===== config.mk =====
export PLATFORM = ihp-sg13g2
export DESIGN_NAME = totient_sequencer
export DESIGN_NICKNAME = d
export VERILOG_FILES = /design/src/rtl/totient_sequencer.sv
export SDC_FILE = /design/constraint.sdc
export NUM_CORES = 1
export LEC_CHECK = 0
export BUFFER_PORTS_ARGS = -buffer_cell sg13g2_buf_4
export CAP_MARGIN = 20
export CORE_UTILIZATION = 50
export DETAILED_ROUTE_END_ITERATION = 10
export MAX_ROUTING_LAYER = Metal4
export PLACE_DENSITY = 0.82
export REMOVE_ABC_BUFFERS = 1
export SLEW_MARGIN = 40
export SYNTH_ARGS = -nofsm -noshare
export SYNTH_HDL_FRONTEND = slang
export SYNTH_SLANG_ARGS = --single-unit

===== constraint.sdc =====
create_clock -name clock -period 1.3 [get_ports clock]
set_input_delay 0.26 -clock clock [delete_from_list [all_inputs] [get_ports clock]]
set_output_delay 0.26 -clock clock [all_outputs]
set_load 0.05 [all_outputs]

===== src/rtl/totient_sequencer.sv =====
// totient_sequencer: sweeps n over 1..N_MAX (wrap or ping-pong) and emits (n, phi(n)),
// where phi(n) counts k in 1..n with gcd(k,n)=1 using a subtractive GCD.
module totient_sequencer #(
   parameter int WIDTH = 5,
   parameter int N_MAX = 16
) (
   input  logic             clock,
   input  logic             reset,
   input  logic             enable,
   input  logic             mode,
   input  logic             out_ready,
   output logic             out_valid,
   output logic [WIDTH-1:0] out_n,
   output logic [WIDTH-1:0] out_phi,
   output logic             busy,
   output logic             direction
);
   typedef enum logic [1:0] {IDLE, GCD, OUT} state_t;
   localparam logic [WIDTH-1:0] ONE  = WIDTH'(1);
   localparam logic [WIDTH-1:0] NMAX = WIDTH'(N_MAX);
   state_t           state_q, state_d;
   logic [WIDTH-1:0] n_q, n_d, k_q, k_d, a_q, a_d, b_q, b_d, cnt_q, cnt_d, phi_q, phi_d;
   logic             dir_q, dir_d;
   logic [WIDTH-1:0] coprime;
   assign coprime   = {{(WIDTH-1){1'b0}}, a_q == ONE};
   assign out_valid = state_q == OUT;
   assign busy      = state_q == GCD;
   assign out_n     = n_q;
   assign out_phi   = phi_q;
   assign direction = dir_q;
   always_comb begin
      state_d = state_q;
      n_d     = n_q;
      k_d     = k_q;
      a_d     = a_q;
      b_d     = b_q;
      cnt_d   = cnt_q;
      phi_d   = phi_q;
      dir_d   = dir_q;
      case (state_q)
         IDLE: if (enable) begin
            a_d     = n_q;
            b_d     = ONE;
            k_d     = ONE;
            cnt_d   = '0;
            state_d = GCD;
         end
         GCD: if (a_q > b_q) a_d = a_q - b_q;
         else if (a_q < b_q) b_d = b_q - a_q;
         else begin
            cnt_d = cnt_q + coprime;
            if (k_q == n_q) begin
               phi_d   = cnt_q + coprime;
               state_d = OUT;
            end else begin
               k_d = k_q + ONE;
               a_d = n_q;
               b_d = k_q + ONE;
            end
         end
         OUT: if (out_ready) begin
            state_d = IDLE;
            // wrap also clears a stale descending direction
            if (!mode) begin
               dir_d = 1'b0;
               n_d   = (n_q == NMAX) ? ONE : n_q + ONE;
            end else if (!dir_q) begin
               dir_d = n_q == NMAX;
               n_d   = (n_q == NMAX) ? NMAX - ONE : n_q + ONE;
            end else begin
               dir_d = n_q != ONE;
               n_d   = (n_q == ONE) ? WIDTH'(2) : n_q - ONE;
            end
         end
         default: state_d = IDLE;
      endcase
   end
   always_ff @(posedge clock) begin
      if (reset) begin
         state_q <= IDLE;
         n_q     <= ONE;
         k_q     <= ONE;
         a_q     <= '0;
         b_q     <= '0;
         cnt_q   <= '0;
         phi_q   <= '0;
         dir_q   <= 1'b0;
      end else begin
         state_q <= state_d;
         n_q     <= n_d;
         k_q     <= k_d;
         a_q     <= a_d;
         b_q     <= b_d;
         cnt_q   <= cnt_d;
         phi_q   <= phi_d;
         dir_q   <= dir_d;
      end
   end
endmodule


Word-level counts from Yosys, hierarchy flattened
Cells that the tools add are included.
{ "word_totals": {"ff_bits": 33, "input_bits": 5, "elab_cells": 73} }
{ "op_classes": {"n_addsub": 6, "n_lt_le_gt_ge": 2, "eq_ne": 16, "mux": 30, "n_bitwise": 2, "reduce_logical": 9} }
{ "ops": {"columns": ["operator", "count"], "rows": [
  ["two-way mux 5 bit", 18],
  ["case mux 5 bit (2 select lines)", 4],
  ["AND reduction 4 bit", 4],
  ["adder 5 x 1 -> 5 bit (second input constant)", 2],
  ["equality test 5 x 1 -> 1 bit (second input constant)", 2],
  ["two-way mux 2 bit", 5],
  ["inequality test 2 bit (second input constant)", 5],
  ["AND reduction 5 bit", 2],
  ["subtractor 5 bit", 2],
  ["inequality test 3 bit (second input constant)", 3],
  ["case mux 2 bit (3 select lines)", 1],
  ["adder 5 x 1 -> 5 bit", 1],
  ["equality test 5 bit", 1],
  ["equality test 5 bit (second input constant)", 1],
  ["greater-than comparator 5 bit", 1],
  ["less-than comparator 5 bit", 1],
  ["inequality test 5 x 1 -> 1 bit (second input constant)", 1],
  ["subtractor 5 x 1 -> 5 bit (second input constant)", 1],
  ["equality test 2 x 1 -> 1 bit (second input constant)", 1],
  ["equality test 2 bit (second input constant)", 1],
  ["zero test 2 bit", 1],
  ["two-way mux 1 bit", 2],
  ["inequality test 2 x 1 -> 1 bit (second input constant)", 1],
  ["inverter 1 bit", 2],
  ["other kinds (2)", 2]
]} }

Logic depth before layout (Yosys ltp)
Gate-level depths: netlist (run 1).
{ "depth": {"ltp_word": 5, "depth_mapped": 8, "depth_no_buf": 6} }

Least setup slack after synthesis (run 1)
No wires, ideal clock.
{ "synth_timing": {"path_type": "flip-flop to flip-flop", "startpoint": "register n_q[2] (netlist: out_n[2])", "endpoint": "register n_q[2] (netlist: out_n[2])", "setup_time_ns": 0.138, "t_arrival_ns": 1.271, "required_ns": 1.162, "slack_ns": -0.109, "path_stages_with_launch": 8, "n_path_buf": 1, "period_less_slack_ns": 1.409, "cell_sequence": "dfrbpq_1 buf_1 nor4_1 a21oi_1 nor2b_1 o21ai_1 or2_1 a221oi_1"} }
{ "synth_via": {"elab_chain_cells": 4} }
{ "synth_lines": {"columns": ["element", "line_no", "source"], "rows": [
  ["start, declared", "22", "logic [WIDTH-1:0] n_q, n_d, k_q, k_d, a_q, a_d, b_q, b_d, cnt_q, cnt_d, phi_q, phi_d;"],
  ["start signal, assigned", "90", "n_q <= n_d;"],
  ["adder 5 x 1 -> 5 bit, or another cell as far along", "66, 69", null],
  ["two-way mux 5 bit (on tied branches)", "69, 72", null],
  ["two-way mux 5 bit", "67", "end else if (!dir_q) begin"],
  ["two-way mux 5 bit *", "64", "if (!mode) begin"]
]} }
Every way passes the cells marked *; elsewhere a longest branch is shown, timed or not.
A chain may end at the register's enable or synchronous reset.

Worst setup path in the final report (run 1)
{ "layout_timing": {"startpoint": "register b_q[1]", "endpoint": "register a_q[3]"} }
{ "layout_via": {"elab_chain_cells": 3} }
{ "layout_lines": {"columns": ["element", "line_no", "source"], "rows": [
  ["start, declared", "22", null],
  ["start signal, assigned", "84", "b_q <= '0;"],
  ["start signal, assigned", "93", "b_q <= b_d;"],
  ["subtractor 5 bit, or another cell as far along", "48", "GCD: if (a_q > b_q) a_d = a_q - b_q;"],
  ["two-way mux 5 bit / inequality test 3 bit (equally long branches)", null, null],
  ["case mux 5 bit (2 select lines) / AND reduction 4 bit (equally long branches)", null, null],
  ["end signal, assigned", "83", "a_q <= '0;"],
  ["end signal, assigned", "92", "a_q <= a_d;"],
  ["end, declared", "22", null]
]} }
Parallel ways exist; a longest one is shown, timed or not.

==> results of run 1 <==
==> final timing paths <==
kind	from	endpoint	slack [ns]	depth (start not counted)
setup reg to reg	b_q[1]$_SDFFE_PP0P_	a_q[3]$_SDFFE_PP0P_	-0.04	8
setup / recovery	b_q[1]$_SDFFE_PP0P_	a_q[3]$_SDFFE_PP0P_	-0.04	8
hold reg to reg	out_phi[3]$_SDFFE_PP0P_	out_phi[3]$_SDFFE_PP0P_	0.31	2
hold / removal	mode	direction$_SDFFE_PP0P_	0.22	3
==> sequential cells by signal, indices dropped and copies added (netlist names) <==
register	count
a_q	5
b_q	5
cnt_q	5
direction	1
k_q	5
out_n	5
out_phi	5
state_q	2
==> metal layers <==
metal	share of wire	vias to the layer above	wire length (µm)
Metal1	-	1446	-
Metal2	0.53	1298	5803
Metal3	0.39	164	4313
Metal4	0.080	0	883
Metal5	0	-	0
==> layout make-up <==
| class | instances | area, µm² |
|---|---|---|
| multi-input combinational | 266 | 2918 |
| fill | 407 | 2391 |
| sequential | 33 | 1629 |
| timing repair buffer | 117 | 1156 |
| tie | 33 | 239.5 |
| clock buffer | 9 | 130.6 |
| inverter | 13 | 76.20 |
| clock inverter | 7 | 38.10 |
==> worst reg2reg max path, stage delays in order (launching register included) <==
cell             delay (ns)
sg13g2_dfrbpq_1        0.19
sg13g2_buf_2           0.10
sg13g2_nand2b_1        0.13
sg13g2_a21o_2          0.18
sg13g2_a221oi_1        0.15
sg13g2_buf_2           0.14
sg13g2_a21oi_2         0.06
sg13g2_or4_1           0.21
sg13g2_a21oi_2         0.07
==> through the flow <==
stage	power, mW	hold slack [ns]	TNS, ns
6_report	4.909	0.2234	-0.09444
2_1_floorplan	2.912	0.2975	-1.922
3_5_place_dp	3.660	0.3009	-0.6793
4_1_cts	4.400	0.2158	-0.01254
5_1_grt	5.181	0.2150	-1.187
3_3_place_gp	3.618	0.2933	-0.3183
==> cell usage after synthesis (11+ instances only) <==
library cell	number
sg13g2_dfrbpq_1	33
sg13g2_nor2_1	29
sg13g2_xor2_1	13
sg13g2_xnor2_1	13
sg13g2_a21oi_1	26
sg13g2_o21ai_1	36
sg13g2_nand2b_1	19
sg13g2_buf_1	11
sg13g2_and2_1	13
sg13g2_inv_1	12
sg13g2_nand2_1	22
sg13g2_nor3_1	13
==> cell families after synthesis <==
kind of cell    share of synthesized area
compound gates                     0.1974
xor+xnor                          0.08347
other cells                      0.001605
flops                              0.3576
buf+inv                           0.04695
simple gates                       0.2970
mux                               0.01605
==> repair_timing <==
item | CTS | global route
pin swaps | 12 | 34
setup endpoints to repair | 22 | 31
hold buffers | 0 | 0
gates cloned | 0 | 0
resized for setup | 27 | 42
setup buffers | 11 | 21
==> power breakdown <==
group / switching (mW) / internal (mW) / total, mW
combinational: 1.44 / 1.20 / 2.64
clock: 0.283 / 0.270 / 0.553
sequential: 0.102 / 1.61 / 1.72
total: 1.82 / 3.08 / 4.91
==> results_tabular.tex, run 1 <==
\begin{tabular}{lr}
\hline
Metric & Value \\
\hline
\multicolumn{2}{l}{\textbf{Power and ir drop}} \\
\quad Leak & 188.2 nW \\
\quad Power per cell area & 793.4 nW/µm² \\
\quad Peak ir drop on the vdd network & 6.622 mV \\
\multicolumn{2}{l}{\textbf{Global route}} \\
\quad Most congested layer reported by global routing & Metal2 \\
\quad Wire length of the first global-routing pass & 16,840 µm \\
\quad GR Util Metal2 & 0.2371 \\
\quad Metal3 track demand over resource & 0.1213 \\
\quad Total overflow reported by the global router & 0 \\
\quad Largest net degree at the start of global routing & 9 \\
\quad Global routing usage on Metal4 & 0.004681 \\
\quad Number of global-route vias before repair & 2,808 \\
\quad Antenna violations before repair & 0 \\
\quad GR Util All Layers & 0.1211 \\
\multicolumn{2}{l}{\textbf{Timing}} \\
\quad Unrepaired setup endpoints after global routing & true \\
\quad Number of pins exceeding their max-slew limit in the final report & 0 \\
\quad Post-route minimum period & 1.344 ns \\
\quad Slew at the pin closest to its max-slew limit & 0.2303 ns \\
\quad Worst-case clock skew & 0.007753 ns \\
\quad Max-fanout violation count & 0 \\
\quad Worst Setup Slack, final & -0.04378 ns \\
\quad Number of setup violations in the final report & 7 \\
\quad Final Hold Violating Endpoints & 0 \\
\quad Share of the cycle needed by the critical path after routing & 1.034 \\
\quad Tightest slew margin relative to the limit & 0.9082 \\
\quad Timing-limited maximum frequency & 744.2 MHz \\
\multicolumn{2}{l}{\textbf{Critical path}} \\
\quad Type of the worst setup path & reg -> reg \\
\quad Max FO, Critical Path & 4 \\
\quad Peak per-stage delay on the critical path & 0.21 ns \\
\quad Worst EP arrival & 1.45 ns \\
\quad CP bufs+invs & 2 \\
\quad Kind of end point of the critical path & register \\
\quad Library cell contributing the largest single delay on the critical path & sg13g2\_or4\_1 \\
\quad CP Cell Sequence & buf\_2 -> nand2b\_1 -> a21o\_2 -> a221oi\_1 -> buf\_2 -> a21oi\_2 -> or4\_1 -> a21oi\_2 \\
\quad Cell family with most CP delay & compound AO/OA/AOI/OAI gates \\
\quad Worst setup SP type & register \\
\quad Data required time of the critical path & 1.41 ns \\
\multicolumn{2}{l}{\textbf{Synth}} \\
\quad Synthesized area & 4521 µm² \\
\quad Count of state elements after synthesis & 33 \\
\quad Synth top area share & 0.3576 \\
\quad Biggest area contributors in the synthesized netlist & sg13g2\_dfrbpq\_1 36\%, sg13g2\_o21ai\_1 7.2\%, sg13g2\_a21oi\_1 5.2\% \\
\quad Syn Area/Cell & 13.74 µm² \\
\quad Share of synthesized area occupied by flip-flops and latches & 0.3576 \\
\quad Leading area contributor after synthesis & sg13g2\_dfrbpq\_1 \\
\quad Top flip-flop cell by instance count after synthesis & sg13g2\_dfrbpq\_1 \\
\quad Cell variety after synth & 31 \\
\quad Gate count of the mapped netlist & 329 \\
\quad Number of warnings printed during yosys synthesis & 1 \\
\multicolumn{2}{l}{\textbf{Cells and area}} \\
\quad Area growth from synthesis to final layout & 36.84\% \\
\quad Antenna diodes & 0 \\
\quad Fraction of layout instances using a drive strength above 1 & 0.2155 \\
\quad Number of standard cells in the final layout excluding fillers & 478 \\
\quad Final nets & 478 \\
\quad Final Core Density & 0.7212 \\
\quad Most frequent standard cell in the layout excluding fill and tap cells & sg13g2\_buf\_1 \\
\quad Final instance area & 6187 µm² \\
\quad Top library cells by usage in the layout, fill and taps aside & 74 x sg13g2\_buf\_1, 36 x sg13g2\_o21ai\_1, 33 x sg13g2\_tiehi \\
\multicolumn{2}{l}{\textbf{Floorplanning}} \\
\quad Die extent in y & 130.1 µm \\
\quad Total Die Area & 16,920 µm² \\
\quad Tapcells inserted & 0 \\
\quad Initial Utilization & 0.5271 \\
\quad Boundary pin count & 18 \\
\quad Area of the core region & 8578 µm² \\
\quad Standard-cell row count & 24 \\
\quad Width of the die & 130.1 µm \\
\multicolumn{2}{l}{\textbf{CTS}} \\
\quad Root buffer cell & sg13g2\_buf\_4 \\
\quad CTS sink cnt & 33 \\
\quad Clock latency on the worst-skew pair & 0.23 ns \\
\quad Total clock buffers created by CTS & 9 \\
\quad Clock tree from TritonCTS & built \\
\quad H-tree Lvls & 3 \\
\quad Max Buffers Root-to-Sink & 2 \\
\quad Clock slew at the register clock pins of the worst setup and hold paths & 0.05 ns \\
\multicolumn{2}{l}{\textbf{Detailed routing}} \\
\quad Ratio of routed vias to standard cells & 6.084 \\
\quad Number of DRC violations after detailed routing & 0 \\
\quad Number of optimization iterations in the first detailed-route pass & 4 \\
\quad Drt first-iter violations & 322 \\
\quad Remaining antenna violation count after routing & 0 \\
\quad Mean routed wirelength per cell & 23.01 µm \\
\quad Total number of vias & 2,908 \\
\quad Total Routed Length & 11,000 µm \\
\multicolumn{2}{l}{\textbf{Outcome}} \\
\quad Violated checks & setup timing \\
\quad Outcome & finished, violations left \\
\multicolumn{2}{l}{\textbf{Placement}} \\
\quad Pre-CTS WS & -0.1444 ns \\
\quad Routability cong. & 0.5877 \\
\quad Quantity of I/O buffers inserted on ports & 17 \\
\quad Placed Area & 5405 µm² \\
\quad Post-DP HPWL & 7912 µm \\
\quad Cell total after placement & 433 \\
\multicolumn{2}{l}{\textbf{Hold path}} \\
\quad Type of the most critical hold path & in -> reg \\
\multicolumn{2}{l}{\textbf{Run}} \\
\quad Number of maximum-capacitance violations & 0 \\
\hline
\end{tabular}
No activity file was read; power rests on OpenSTA's default activity.
==> run 2, diff against run 1 <==
--- a/config.mk
+++ b/config.mk
@@ -5,13 +5,14 @@
 export SDC_FILE = /design/constraint.sdc
 export NUM_CORES = 1
 export LEC_CHECK = 0
+export ABC_AREA = 1
 export BUFFER_PORTS_ARGS = -buffer_cell sg13g2_buf_4
 export CAP_MARGIN = 20
 export CORE_UTILIZATION = 50
+export CTS_BUF_LIST = sg13g2_buf_4 sg13g2_buf_8 sg13g2_buf_16
 export DETAILED_ROUTE_END_ITERATION = 10
 export MAX_ROUTING_LAYER = Metal4
-export PLACE_DENSITY = 0.82
-export REMOVE_ABC_BUFFERS = 1
+export PLACE_DENSITY = 0.83
 export SLEW_MARGIN = 40
 export SYNTH_ARGS = -nofsm -noshare
 export SYNTH_HDL_FRONTEND = slang
==> run 2 against run 1 <==
The flow still finishes with violations (setup timing). Sequential share of layout area up 3.4 points. Flip-flop and latch count unchanged. Synthesized area down 9.1%. Routed wire length down 19%. Clock skew about the same. Power up 9.3%. Hold slack worse by 0.048 ns. Sequential power up 8%. Global-route usage down 1.4 points. Critical endpoint is now k_q[1]$_SDFFE_PP0P_. Largest cell class unchanged. Highest routed layer unchanged.
==> results_tabular.tex, run 2 <==
\begin{tabular}{lr}
\hline
Metric & Value \\
\hline
\multicolumn{2}{l}{\textbf{CTS}} \\
\quad Root buffer cell & sg13g2\_buf\_4 \\
\quad CTS sink cnt & 33 \\
\quad Clock tree from TritonCTS & built \\
\quad Hold\_buf cts & 0 \\
\quad H-tree Lvls & 3 \\
\quad Total clock buffers created by CTS & 9 \\
\quad Clock latency on the worst-skew pair & 0.23 ns \\
\quad Max Buffers Root-to-Sink & 2 \\
\quad Clock slew at the register clock pins of the worst setup and hold paths & 0.04 ns \\
\multicolumn{2}{l}{\textbf{Synth}} \\
\quad Share of synthesized area occupied by flip-flops and latches & 0.3934 \\
\quad Synthesized area & 4110 µm² \\
\quad Leading cell type by number of instances after synthesis & sg13g2\_nand2\_1 \\
\quad Top flip-flop cell by instance count after synthesis & sg13g2\_dfrbpq\_1 \\
\quad Number of warnings printed during yosys synthesis & 1 \\
\quad Cell types with the highest counts after synthesis & 64 x sg13g2\_nand2\_1, 45 x sg13g2\_nor2\_1, 43 x sg13g2\_inv\_1 \\
\quad Count of state elements after synthesis & 33 \\
\quad Synth top area share & 0.3934 \\
\quad Biggest area contributors in the synthesized netlist & sg13g2\_dfrbpq\_1 39\%, sg13g2\_nand2\_1 11\%, sg13g2\_nor2\_1 7.9\% \\
\quad Cell variety after synth & 26 \\
\quad Leading area contributor after synthesis & sg13g2\_dfrbpq\_1 \\
\quad Syn Area/Cell & 12.38 µm² \\
\quad Gate count of the mapped netlist & 332 \\
\multicolumn{2}{l}{\textbf{Global route}} \\
\quad Total overflow reported by the global router & 0 \\
\quad Antenna violations before repair & 0 \\
\quad Wire length of the first global-routing pass & 13,740 µm \\
\quad GR Util All Layers & 0.1069 \\
\quad Number of global-route vias before repair & 2,425 \\
\quad Largest net degree at the start of global routing & 9 \\
\multicolumn{2}{l}{\textbf{Power and ir drop}} \\
\quad Peak ir drop on the vdd network & 8.580 mV \\
\quad Total internal power & 3.256 mW \\
\quad Fraction of power consumed by combinational cells & 0.553 \\
\quad Clock power frac & 0.101 \\
\quad Power per cell area & 974.1 nW/µm² \\
\quad Leak & 180.6 nW \\
\quad Switching share of power & 0.3933 \\
\quad Power dissipated by switching net loads & 2.111 mW \\
\quad Portion of total power attributed to sequential cells & 0.346 \\
\multicolumn{2}{l}{\textbf{Floorplanning}} \\
\quad Width of the die & 125.7 µm \\
\quad Total Die Area & 15,790 µm² \\
\quad Standard-cell row count & 23 \\
\quad Boundary pin count & 18 \\
\quad Die extent in y & 125.7 µm \\
\quad Tapcells inserted & 0 \\
\quad Area of the core region & 7845 µm² \\
\quad Initial Utilization & 0.5238 \\
\multicolumn{2}{l}{\textbf{Timing}} \\
\quad Final Hold Violating Endpoints & 0 \\
\quad Worst-case clock skew & 0.007751 ns \\
\quad Tightest slew margin relative to the limit & 0.9184 \\
\quad Timing-limited maximum frequency & 723.3 MHz \\
\quad Worst Setup Slack, final & -0.08252 ns \\
\quad Max-fanout violation count & 0 \\
\quad Number of pins exceeding their max-slew limit in the final report & 0 \\
\quad Number of setup violations in the final report & 25 \\
\quad Slew at the pin closest to its max-slew limit & 0.2047 ns \\
\quad Unrepaired setup endpoints after global routing & true \\
\quad Post-route minimum period & 1.383 ns \\
\quad Sum of negative setup slack & -1.201 ns \\
\quad Share of the cycle needed by the critical path after routing & 1.063 \\
\multicolumn{2}{l}{\textbf{Critical path}} \\
\quad Cell family with most CP delay & simple AND/OR/NAND/NOR gates \\
\quad Peak per-stage delay on the critical path & 0.20 ns \\
\quad CP bufs+invs & 2 \\
\quad CP Cell Sequence & xnor2\_1 -> buf\_2 -> nand2\_1 -> nor2\_2 -> nand3\_1 -> buf\_4 -> nor2b\_2 -> nor2\_2 -> nand2\_2 -> nand2\_2 -> nor2b\_1 \\
\quad Worst setup SP type & register \\
\quad Data required time of the critical path & 1.40 ns \\
\quad Library cell contributing the largest single delay on the critical path & sg13g2\_dfrbpq\_2 \\
\quad Max FO, Critical Path & 6 \\
\quad Kind of end point of the critical path & register \\
\quad Worst EP arrival & 1.48 ns \\
\quad Type of the worst setup path & reg -> reg \\
\multicolumn{2}{l}{\textbf{Placement}} \\
\quad Quantity of I/O buffers inserted on ports & 17 \\
\quad Post-DP HPWL & 6373 µm \\
\quad Routability cong. & 0.6493 \\
\multicolumn{2}{l}{\textbf{Detailed routing}} \\
\quad Mean routed wirelength per cell & 19.31 µm \\
\quad Total number of vias & 2,506 \\
\quad Number of optimization iterations in the first detailed-route pass & 4 \\
\quad Number of DRC violations after detailed routing & 0 \\
\quad Total Routed Length & 8901 µm \\
\quad Remaining antenna violation count after routing & 0 \\
\quad Ratio of routed vias to standard cells & 5.436 \\
\quad Drt first-iter violations & 249 \\
\multicolumn{2}{l}{\textbf{Run}} \\
\quad Number of maximum-capacitance violations & 0 \\
\multicolumn{2}{l}{\textbf{Cells and area}} \\
\quad Antenna diodes & 0 \\
\quad Area growth from synthesis to final layout & 34.08\% \\
\quad Final Core Density & 0.7024 \\
\quad \# fillers & 370 \\
\quad Final nets & 461 \\
\quad Top library cells by usage in the layout, fill and taps aside & 53 x sg13g2\_nand2\_1, 50 x sg13g2\_buf\_1, 46 x sg13g2\_inv\_1 \\
\quad Fraction of layout instances using a drive strength above 1 & 0.2473 \\
\quad Most frequent standard cell in the layout excluding fill and tap cells & sg13g2\_nand2\_1 \\
\multicolumn{2}{l}{\textbf{Outcome}} \\
\quad Violated checks & setup timing \\
\quad Outcome & finished, violations left \\
\multicolumn{2}{l}{\textbf{Hold path}} \\
\quad Type of the most critical hold path & in -> reg \\
\hline
\end{tabular}
## run 2: repair_timing
| item | CTS | global route |
|---|---|---|
| endpoints found under the setup margin | 28 | 31 |
| setup buffers | 5 | 20 |
| pin swaps | 10 | 22 |
| gates resized for setup | 20 | 37 |
## run 2: power groups by stage
stage / registers (mW) / clock network [mW] / logic (mW)
2_1_floorplan: 1.91 / 0 / 1.63
3_3_place_gp: 1.86 / 0 / 2.39
3_5_place_dp: 1.87 / 0 / 2.43
4_1_cts: 1.85 / 0.551 / 2.61
5_1_grt: 1.88 / 0.600 / 3.25
6_report: 1.86 / 0.543 / 2.97
## run 2: cell type report
class | count | area (µm²) | area share
clock buffers | 9 | 130.6 | 0.02371
clock inverters | 7 | 38.10 | 0.006915
inverters | 47 | 277.6 | 0.05038
multi-input cells | 247 | 2342 | 0.4251
flip-flops and latches | 33 | 1640 | 0.2977
tie cells | 33 | 239.5 | 0.04346
repair buffers | 85 | 841.9 | 0.1528
## run 2: worst paths after layout
path,end,startpoint,slack (ns),cells past startpoint
worst min-delay path,out_n[1]$_SDFFE_PP0P_,reset,0.17,2
worst max register to register,k_q[1]$_SDFFE_PP0P_,a_q[2]$_SDFFE_PP0P_,-0.08,11
worst min register to register,out_phi[2]$_SDFFE_PP0P_,out_phi[2]$_SDFFE_PP0P_,0.30,2
worst max-delay path,k_q[1]$_SDFFE_PP0P_,a_q[2]$_SDFFE_PP0P_,-0.08,11
## run 2: per-layer routing
layer / wire length (µm) / share of wire / track usage
Metal5: 0 / 0 / -
Metal2: 4688 / 0.53 / 0.2083
Metal4: 593 / 0.067 / 0.001207
Metal3: 3619 / 0.41 / 0.1100
## run 2: stage by stage
stage	power [mW]	instances	cell area [µm²]	hold slack (ns)	worst slack, ns
finish	5.368	461	5510	0.1750	-0.08252
global route	5.726	461	5510	0.1555	-0.1663
CTS	5.010	441	5216	0.1695	-0.09933
detailed placement	4.291	421	4917	0.2832	-0.1573
global placement	4.243	421	4917	0.2812	-0.07113
floorplan	3.547	364	4360	0.2856	-0.006182
## run 2: cell families (layout without fill, tap and decap cells)
kind of cell           Yosys count  count (layout)  synth area share
AO/OA/AOI/OAI                   59              59            0.1346
XOR/XNOR                        17              17           0.06004
buffers and inverters           51             148           0.07197
flip-flops                      33              33            0.3934
other                            1              33          0.001766
AND/OR/NAND/NOR                171             171            0.3382
## run 2: worst register-to-register path, stage delays in order (launching register included)
cell,delay (ns)
sg13g2_dfrbpq_2,0.20
sg13g2_xnor2_1,0.11
sg13g2_buf_2,0.11
sg13g2_nand2_1,0.07
sg13g2_nor2_2,0.07
sg13g2_nand3_1,0.09
sg13g2_buf_4,0.10
sg13g2_nor2b_2,0.10
sg13g2_nor2_2,0.12
sg13g2_nand2_2,0.13
sg13g2_nand2_2,0.06
sg13g2_nor2b_1,0.10
==> run 3, diff against run 2 <==
--- a/config.mk
+++ b/config.mk
@@ -13,6 +13,7 @@
 export DETAILED_ROUTE_END_ITERATION = 10
 export MAX_ROUTING_LAYER = Metal4
 export PLACE_DENSITY = 0.83
+export REMOVE_ABC_BUFFERS = 1
 export SLEW_MARGIN = 40
 export SYNTH_ARGS = -nofsm -noshare
 export SYNTH_HDL_FRONTEND = slang
==> run 3 against run 2 <==
The run still ends with setup timing unresolved. Critical path depth up 1. Clock skew down 0.0012 ns. Non-clock buffer count up 6. Clock power down 2%. Count of clock-buffer cells in the layout unchanged. Highest routed layer unchanged.
==> results_tabular.tex, run 3 (synthesized netlist as in run 2, its figures left out) <==
\begin{tabular}{lr}
\hline
Metric & Value \\
\hline
\multicolumn{2}{l}{\textbf{Global route}} \\
\quad GR Util All Layers & 0.1099 \\
\quad Wire length of the first global-routing pass & 14,310 µm \\
\quad Largest net degree at the start of global routing & 9 \\
\quad Total overflow reported by the global router & 0 \\
\quad Number of global-route vias before repair & 2,537 \\
\quad Antenna violations before repair & 0 \\
\multicolumn{2}{l}{\textbf{CTS}} \\
\quad Clock latency on the worst-skew pair & 0.22 ns \\
\quad Clock slew at the register clock pins of the worst setup and hold paths & 0.04 ns \\
\quad Clock tree from TritonCTS & built \\
\quad Max Buffers Root-to-Sink & 2 \\
\quad Total clock buffers created by CTS & 9 \\
\quad H-tree Lvls & 3 \\
\quad CTS sink cnt & 33 \\
\quad Hold\_buf cts & 0 \\
\quad Root buffer cell & sg13g2\_buf\_4 \\
\multicolumn{2}{l}{\textbf{Detailed routing}} \\
\quad Ratio of routed vias to standard cells & 5.666 \\
\quad Mean routed wirelength per cell & 19.19 µm \\
\quad Drt first-iter violations & 194 \\
\quad Number of DRC violations after detailed routing & 0 \\
\quad Total Routed Length & 8963 µm \\
\quad Number of optimization iterations in the first detailed-route pass & 5 \\
\quad Total number of vias & 2,646 \\
\quad Remaining antenna violation count after routing & 0 \\
\multicolumn{2}{l}{\textbf{Timing}} \\
\quad Max-fanout violation count & 0 \\
\quad Number of pins exceeding their max-slew limit in the final report & 0 \\
\quad Share of the cycle needed by the critical path after routing & 1.071 \\
\quad Tightest slew margin relative to the limit & 0.9212 \\
\quad Unrepaired setup endpoints after global routing & true \\
\quad Final Hold Violating Endpoints & 0 \\
\quad Timing-limited maximum frequency & 718.2 MHz \\
\quad Post-route minimum period & 1.392 ns \\
\quad Slew at the pin closest to its max-slew limit & 0.1976 ns \\
\quad Worst Setup Slack, final & -0.09237 ns \\
\quad Worst-case clock skew & 0.006505 ns \\
\quad WHS & 0.1935 ns \\
\quad Number of setup violations in the final report & 22 \\
\quad Sum of negative setup slack & -1.156 ns \\
\multicolumn{2}{l}{\textbf{Hold path}} \\
\quad Hold path endpoint & cnt\_q[3]\$\_SDFFE\_PP0P\_ \\
\quad Type of the most critical hold path & in -> reg \\
\quad Number of cells traversed by the worst hold path & 2 \\
\quad Min-Delay Startpoint & reset \\
\multicolumn{2}{l}{\textbf{Power and ir drop}} \\
\quad Tot Pwr & 5.365 mW \\
\quad Switching share of power & 0.3941 \\
\quad Power dissipated by switching net loads & 2.115 mW \\
\quad Clock power frac & 0.099 \\
\quad Total internal power & 3.251 mW \\
\quad Fraction of power consumed by combinational cells & 0.553 \\
\quad Leak & 178.2 nW \\
\quad Power per cell area & 979.2 nW/µm² \\
\quad Portion of total power attributed to sequential cells & 0.348 \\
\quad Peak ir drop on the vdd network & 11.78 mV \\
\multicolumn{2}{l}{\textbf{Floorplanning}} \\
\quad Total Die Area & 15,790 µm² \\
\quad Area of the core region & 7845 µm² \\
\quad Die extent in y & 125.7 µm \\
\quad Width of the die & 125.7 µm \\
\quad Initial Utilization & 0.5238 \\
\quad Standard-cell row count & 23 \\
\quad Tapcells inserted & 0 \\
\quad Boundary pin count & 18 \\
\multicolumn{2}{l}{\textbf{Run}} \\
\quad Number of maximum-capacitance violations & 0 \\
\multicolumn{2}{l}{\textbf{Outcome}} \\
\quad Outcome & finished, violations left \\
\quad Violated checks & setup timing \\
\multicolumn{2}{l}{\textbf{Cells and area}} \\
\quad Antenna diodes & 0 \\
\quad \# fillers & 388 \\
\quad Final Core Density & 0.6984 \\
\quad Top library cells by usage in the layout, fill and taps aside & 59 x sg13g2\_buf\_1, 55 x sg13g2\_nand2\_1, 47 x sg13g2\_inv\_1 \\
\quad Fraction of layout instances using a drive strength above 1 & 0.2163 \\
\quad Most frequent standard cell in the layout excluding fill and tap cells & sg13g2\_buf\_1 \\
\quad Number of standard cells in the final layout excluding fillers & 467 \\
\quad Final nets & 467 \\
\quad Area growth from synthesis to final layout & 33.33\% \\
\quad Final instance area & 5479 µm² \\
\multicolumn{2}{l}{\textbf{Placement}} \\
\quad Routability cong. & 0.5821 \\
\quad Pre-CTS WS & -0.06621 ns \\
\quad Cell total after placement & 431 \\
\quad Placed Area & 4957 µm² \\
\quad Post-DP HPWL & 6628 µm \\
\quad Quantity of I/O buffers inserted on ports & 17 \\
\multicolumn{2}{l}{\textbf{Critical path}} \\
\quad Worst setup SP type & register \\
\quad Data required time of the critical path & 1.38 ns \\
\quad R2r worst-path depth & 12 \\
\quad Minimum setup slack among reg-to-reg paths & -0.09 ns \\
\quad Type of the worst setup path & reg -> reg \\
\quad Worst EP arrival & 1.48 ns \\
\quad Worst reg2reg path startpoint & b\_q[2]\$\_SDFFE\_PP0P\_ \\
\quad Endpoint of the lowest-slack register-to-register path & a\_q[0]\$\_SDFFE\_PP0P\_ \\
\quad Max FO, Critical Path & 6 \\
\quad Kind of end point of the critical path & register \\
\hline
\end{tabular}
[run 3: cell count changes in the layout (fill, tap and decap cells not counted), moves of 2 or more]
cell	delta
sg13g2_a21oi_2	-6
sg13g2_nor2_1	+2
sg13g2_nand2_1	+2
sg13g2_nor3_1	-5
sg13g2_buf_8	-3
sg13g2_dfrbpq_1	+4
sg13g2_dfrbpq_2	-4
sg13g2_nand2_2	-2
sg13g2_nor3_2	+5
sg13g2_buf_1	+9
sg13g2_nor2_2	-2
sg13g2_a21oi_1	+6
[run 3: worst max-delay path: stages, from the launching register on]
cell and delay (ns):
sg13g2_dfrbpq_2 0.20, sg13g2_xnor2_1 0.14, sg13g2_nand3_1 0.12, sg13g2_nand2_2 0.06, sg13g2_nand2_2 0.06, sg13g2_nand2_2 0.04, sg13g2_nand3_1 0.11, sg13g2_buf_2 0.12
sg13g2_nand2_2 0.05, sg13g2_nand2_2 0.12, sg13g2_inv_4 0.07, sg13g2_nand2_1 0.07, sg13g2_a21oi_1 0.09
[run 3: timing repair]
action | 4_1_cts | 5_1_grt
setup buffers | 15 | 7
setup endpoints to repair | 27 | 31
gates resized for setup | 31 | 22
pin swaps | 23 | 15
[run 3: how the worst max path moves through the flow]
| stage | startpoint | end | cells past startpoint | slack (ns) |
|---|---|---|---|---|
| floorplan | state_q[1]$_SDFFE_PP0P_ | out_n[4]$_SDFFE_PP0P_ | 7 | -0.15 |
| global placement | b_q[2]$_SDFFE_PP0P_ | k_q[2]$_SDFFE_PP0P_ | 11 | -0.03 |
| detailed placement | b_q[2]$_SDFFE_PP0P_ | k_q[2]$_SDFFE_PP0P_ | 11 | -0.07 |
| CTS | b_q[2]$_SDFFE_PP0P_ | a_q[3]$_SDFFE_PP0P_ | 12 | -0.03 |
| global route | b_q[2]$_SDFFE_PP0P_ | a_q[0]$_SDFFE_PP0P_ | 12 | -0.18 |
| finish | b_q[2]$_SDFFE_PP0P_ | a_q[0]$_SDFFE_PP0P_ | 12 | -0.09 |
[run 3: power groups by stage]
stage / logic [mW] / clock network (mW) / registers [mW]
after global placement: 2.38 / 0 / 1.85
after detailed placement: 2.45 / 0 / 1.86
final: 2.97 / 0.531 / 1.87
after CTS: 2.76 / 0.540 / 1.86
after global routing: 3.27 / 0.593 / 1.89
after floorplan: 1.62 / 0 / 1.90
[run 3: per-layer routing]
metal   track usage  vias up  wire length, µm
Metal1            -     1321                -
Metal2       0.2046     1193             4581
Metal3       0.1202      132             3655
Metal4     0.001509        0              727
Metal5            -        -                0
[run 3: area by class of cell]
cell class                      instances  area [µm²]  share of cell area
Multi-Input combinational cell        247        2331              0.4255
Sequential cell                        33        1633              0.2980
Timing Repair Buffer                   91       831.0              0.1517
Inverter                               47       275.8             0.05033
Tie cell                               33       239.5             0.04371
Clock buffer                            9       130.6             0.02384
Clock inverter                          7       38.10            0.006954
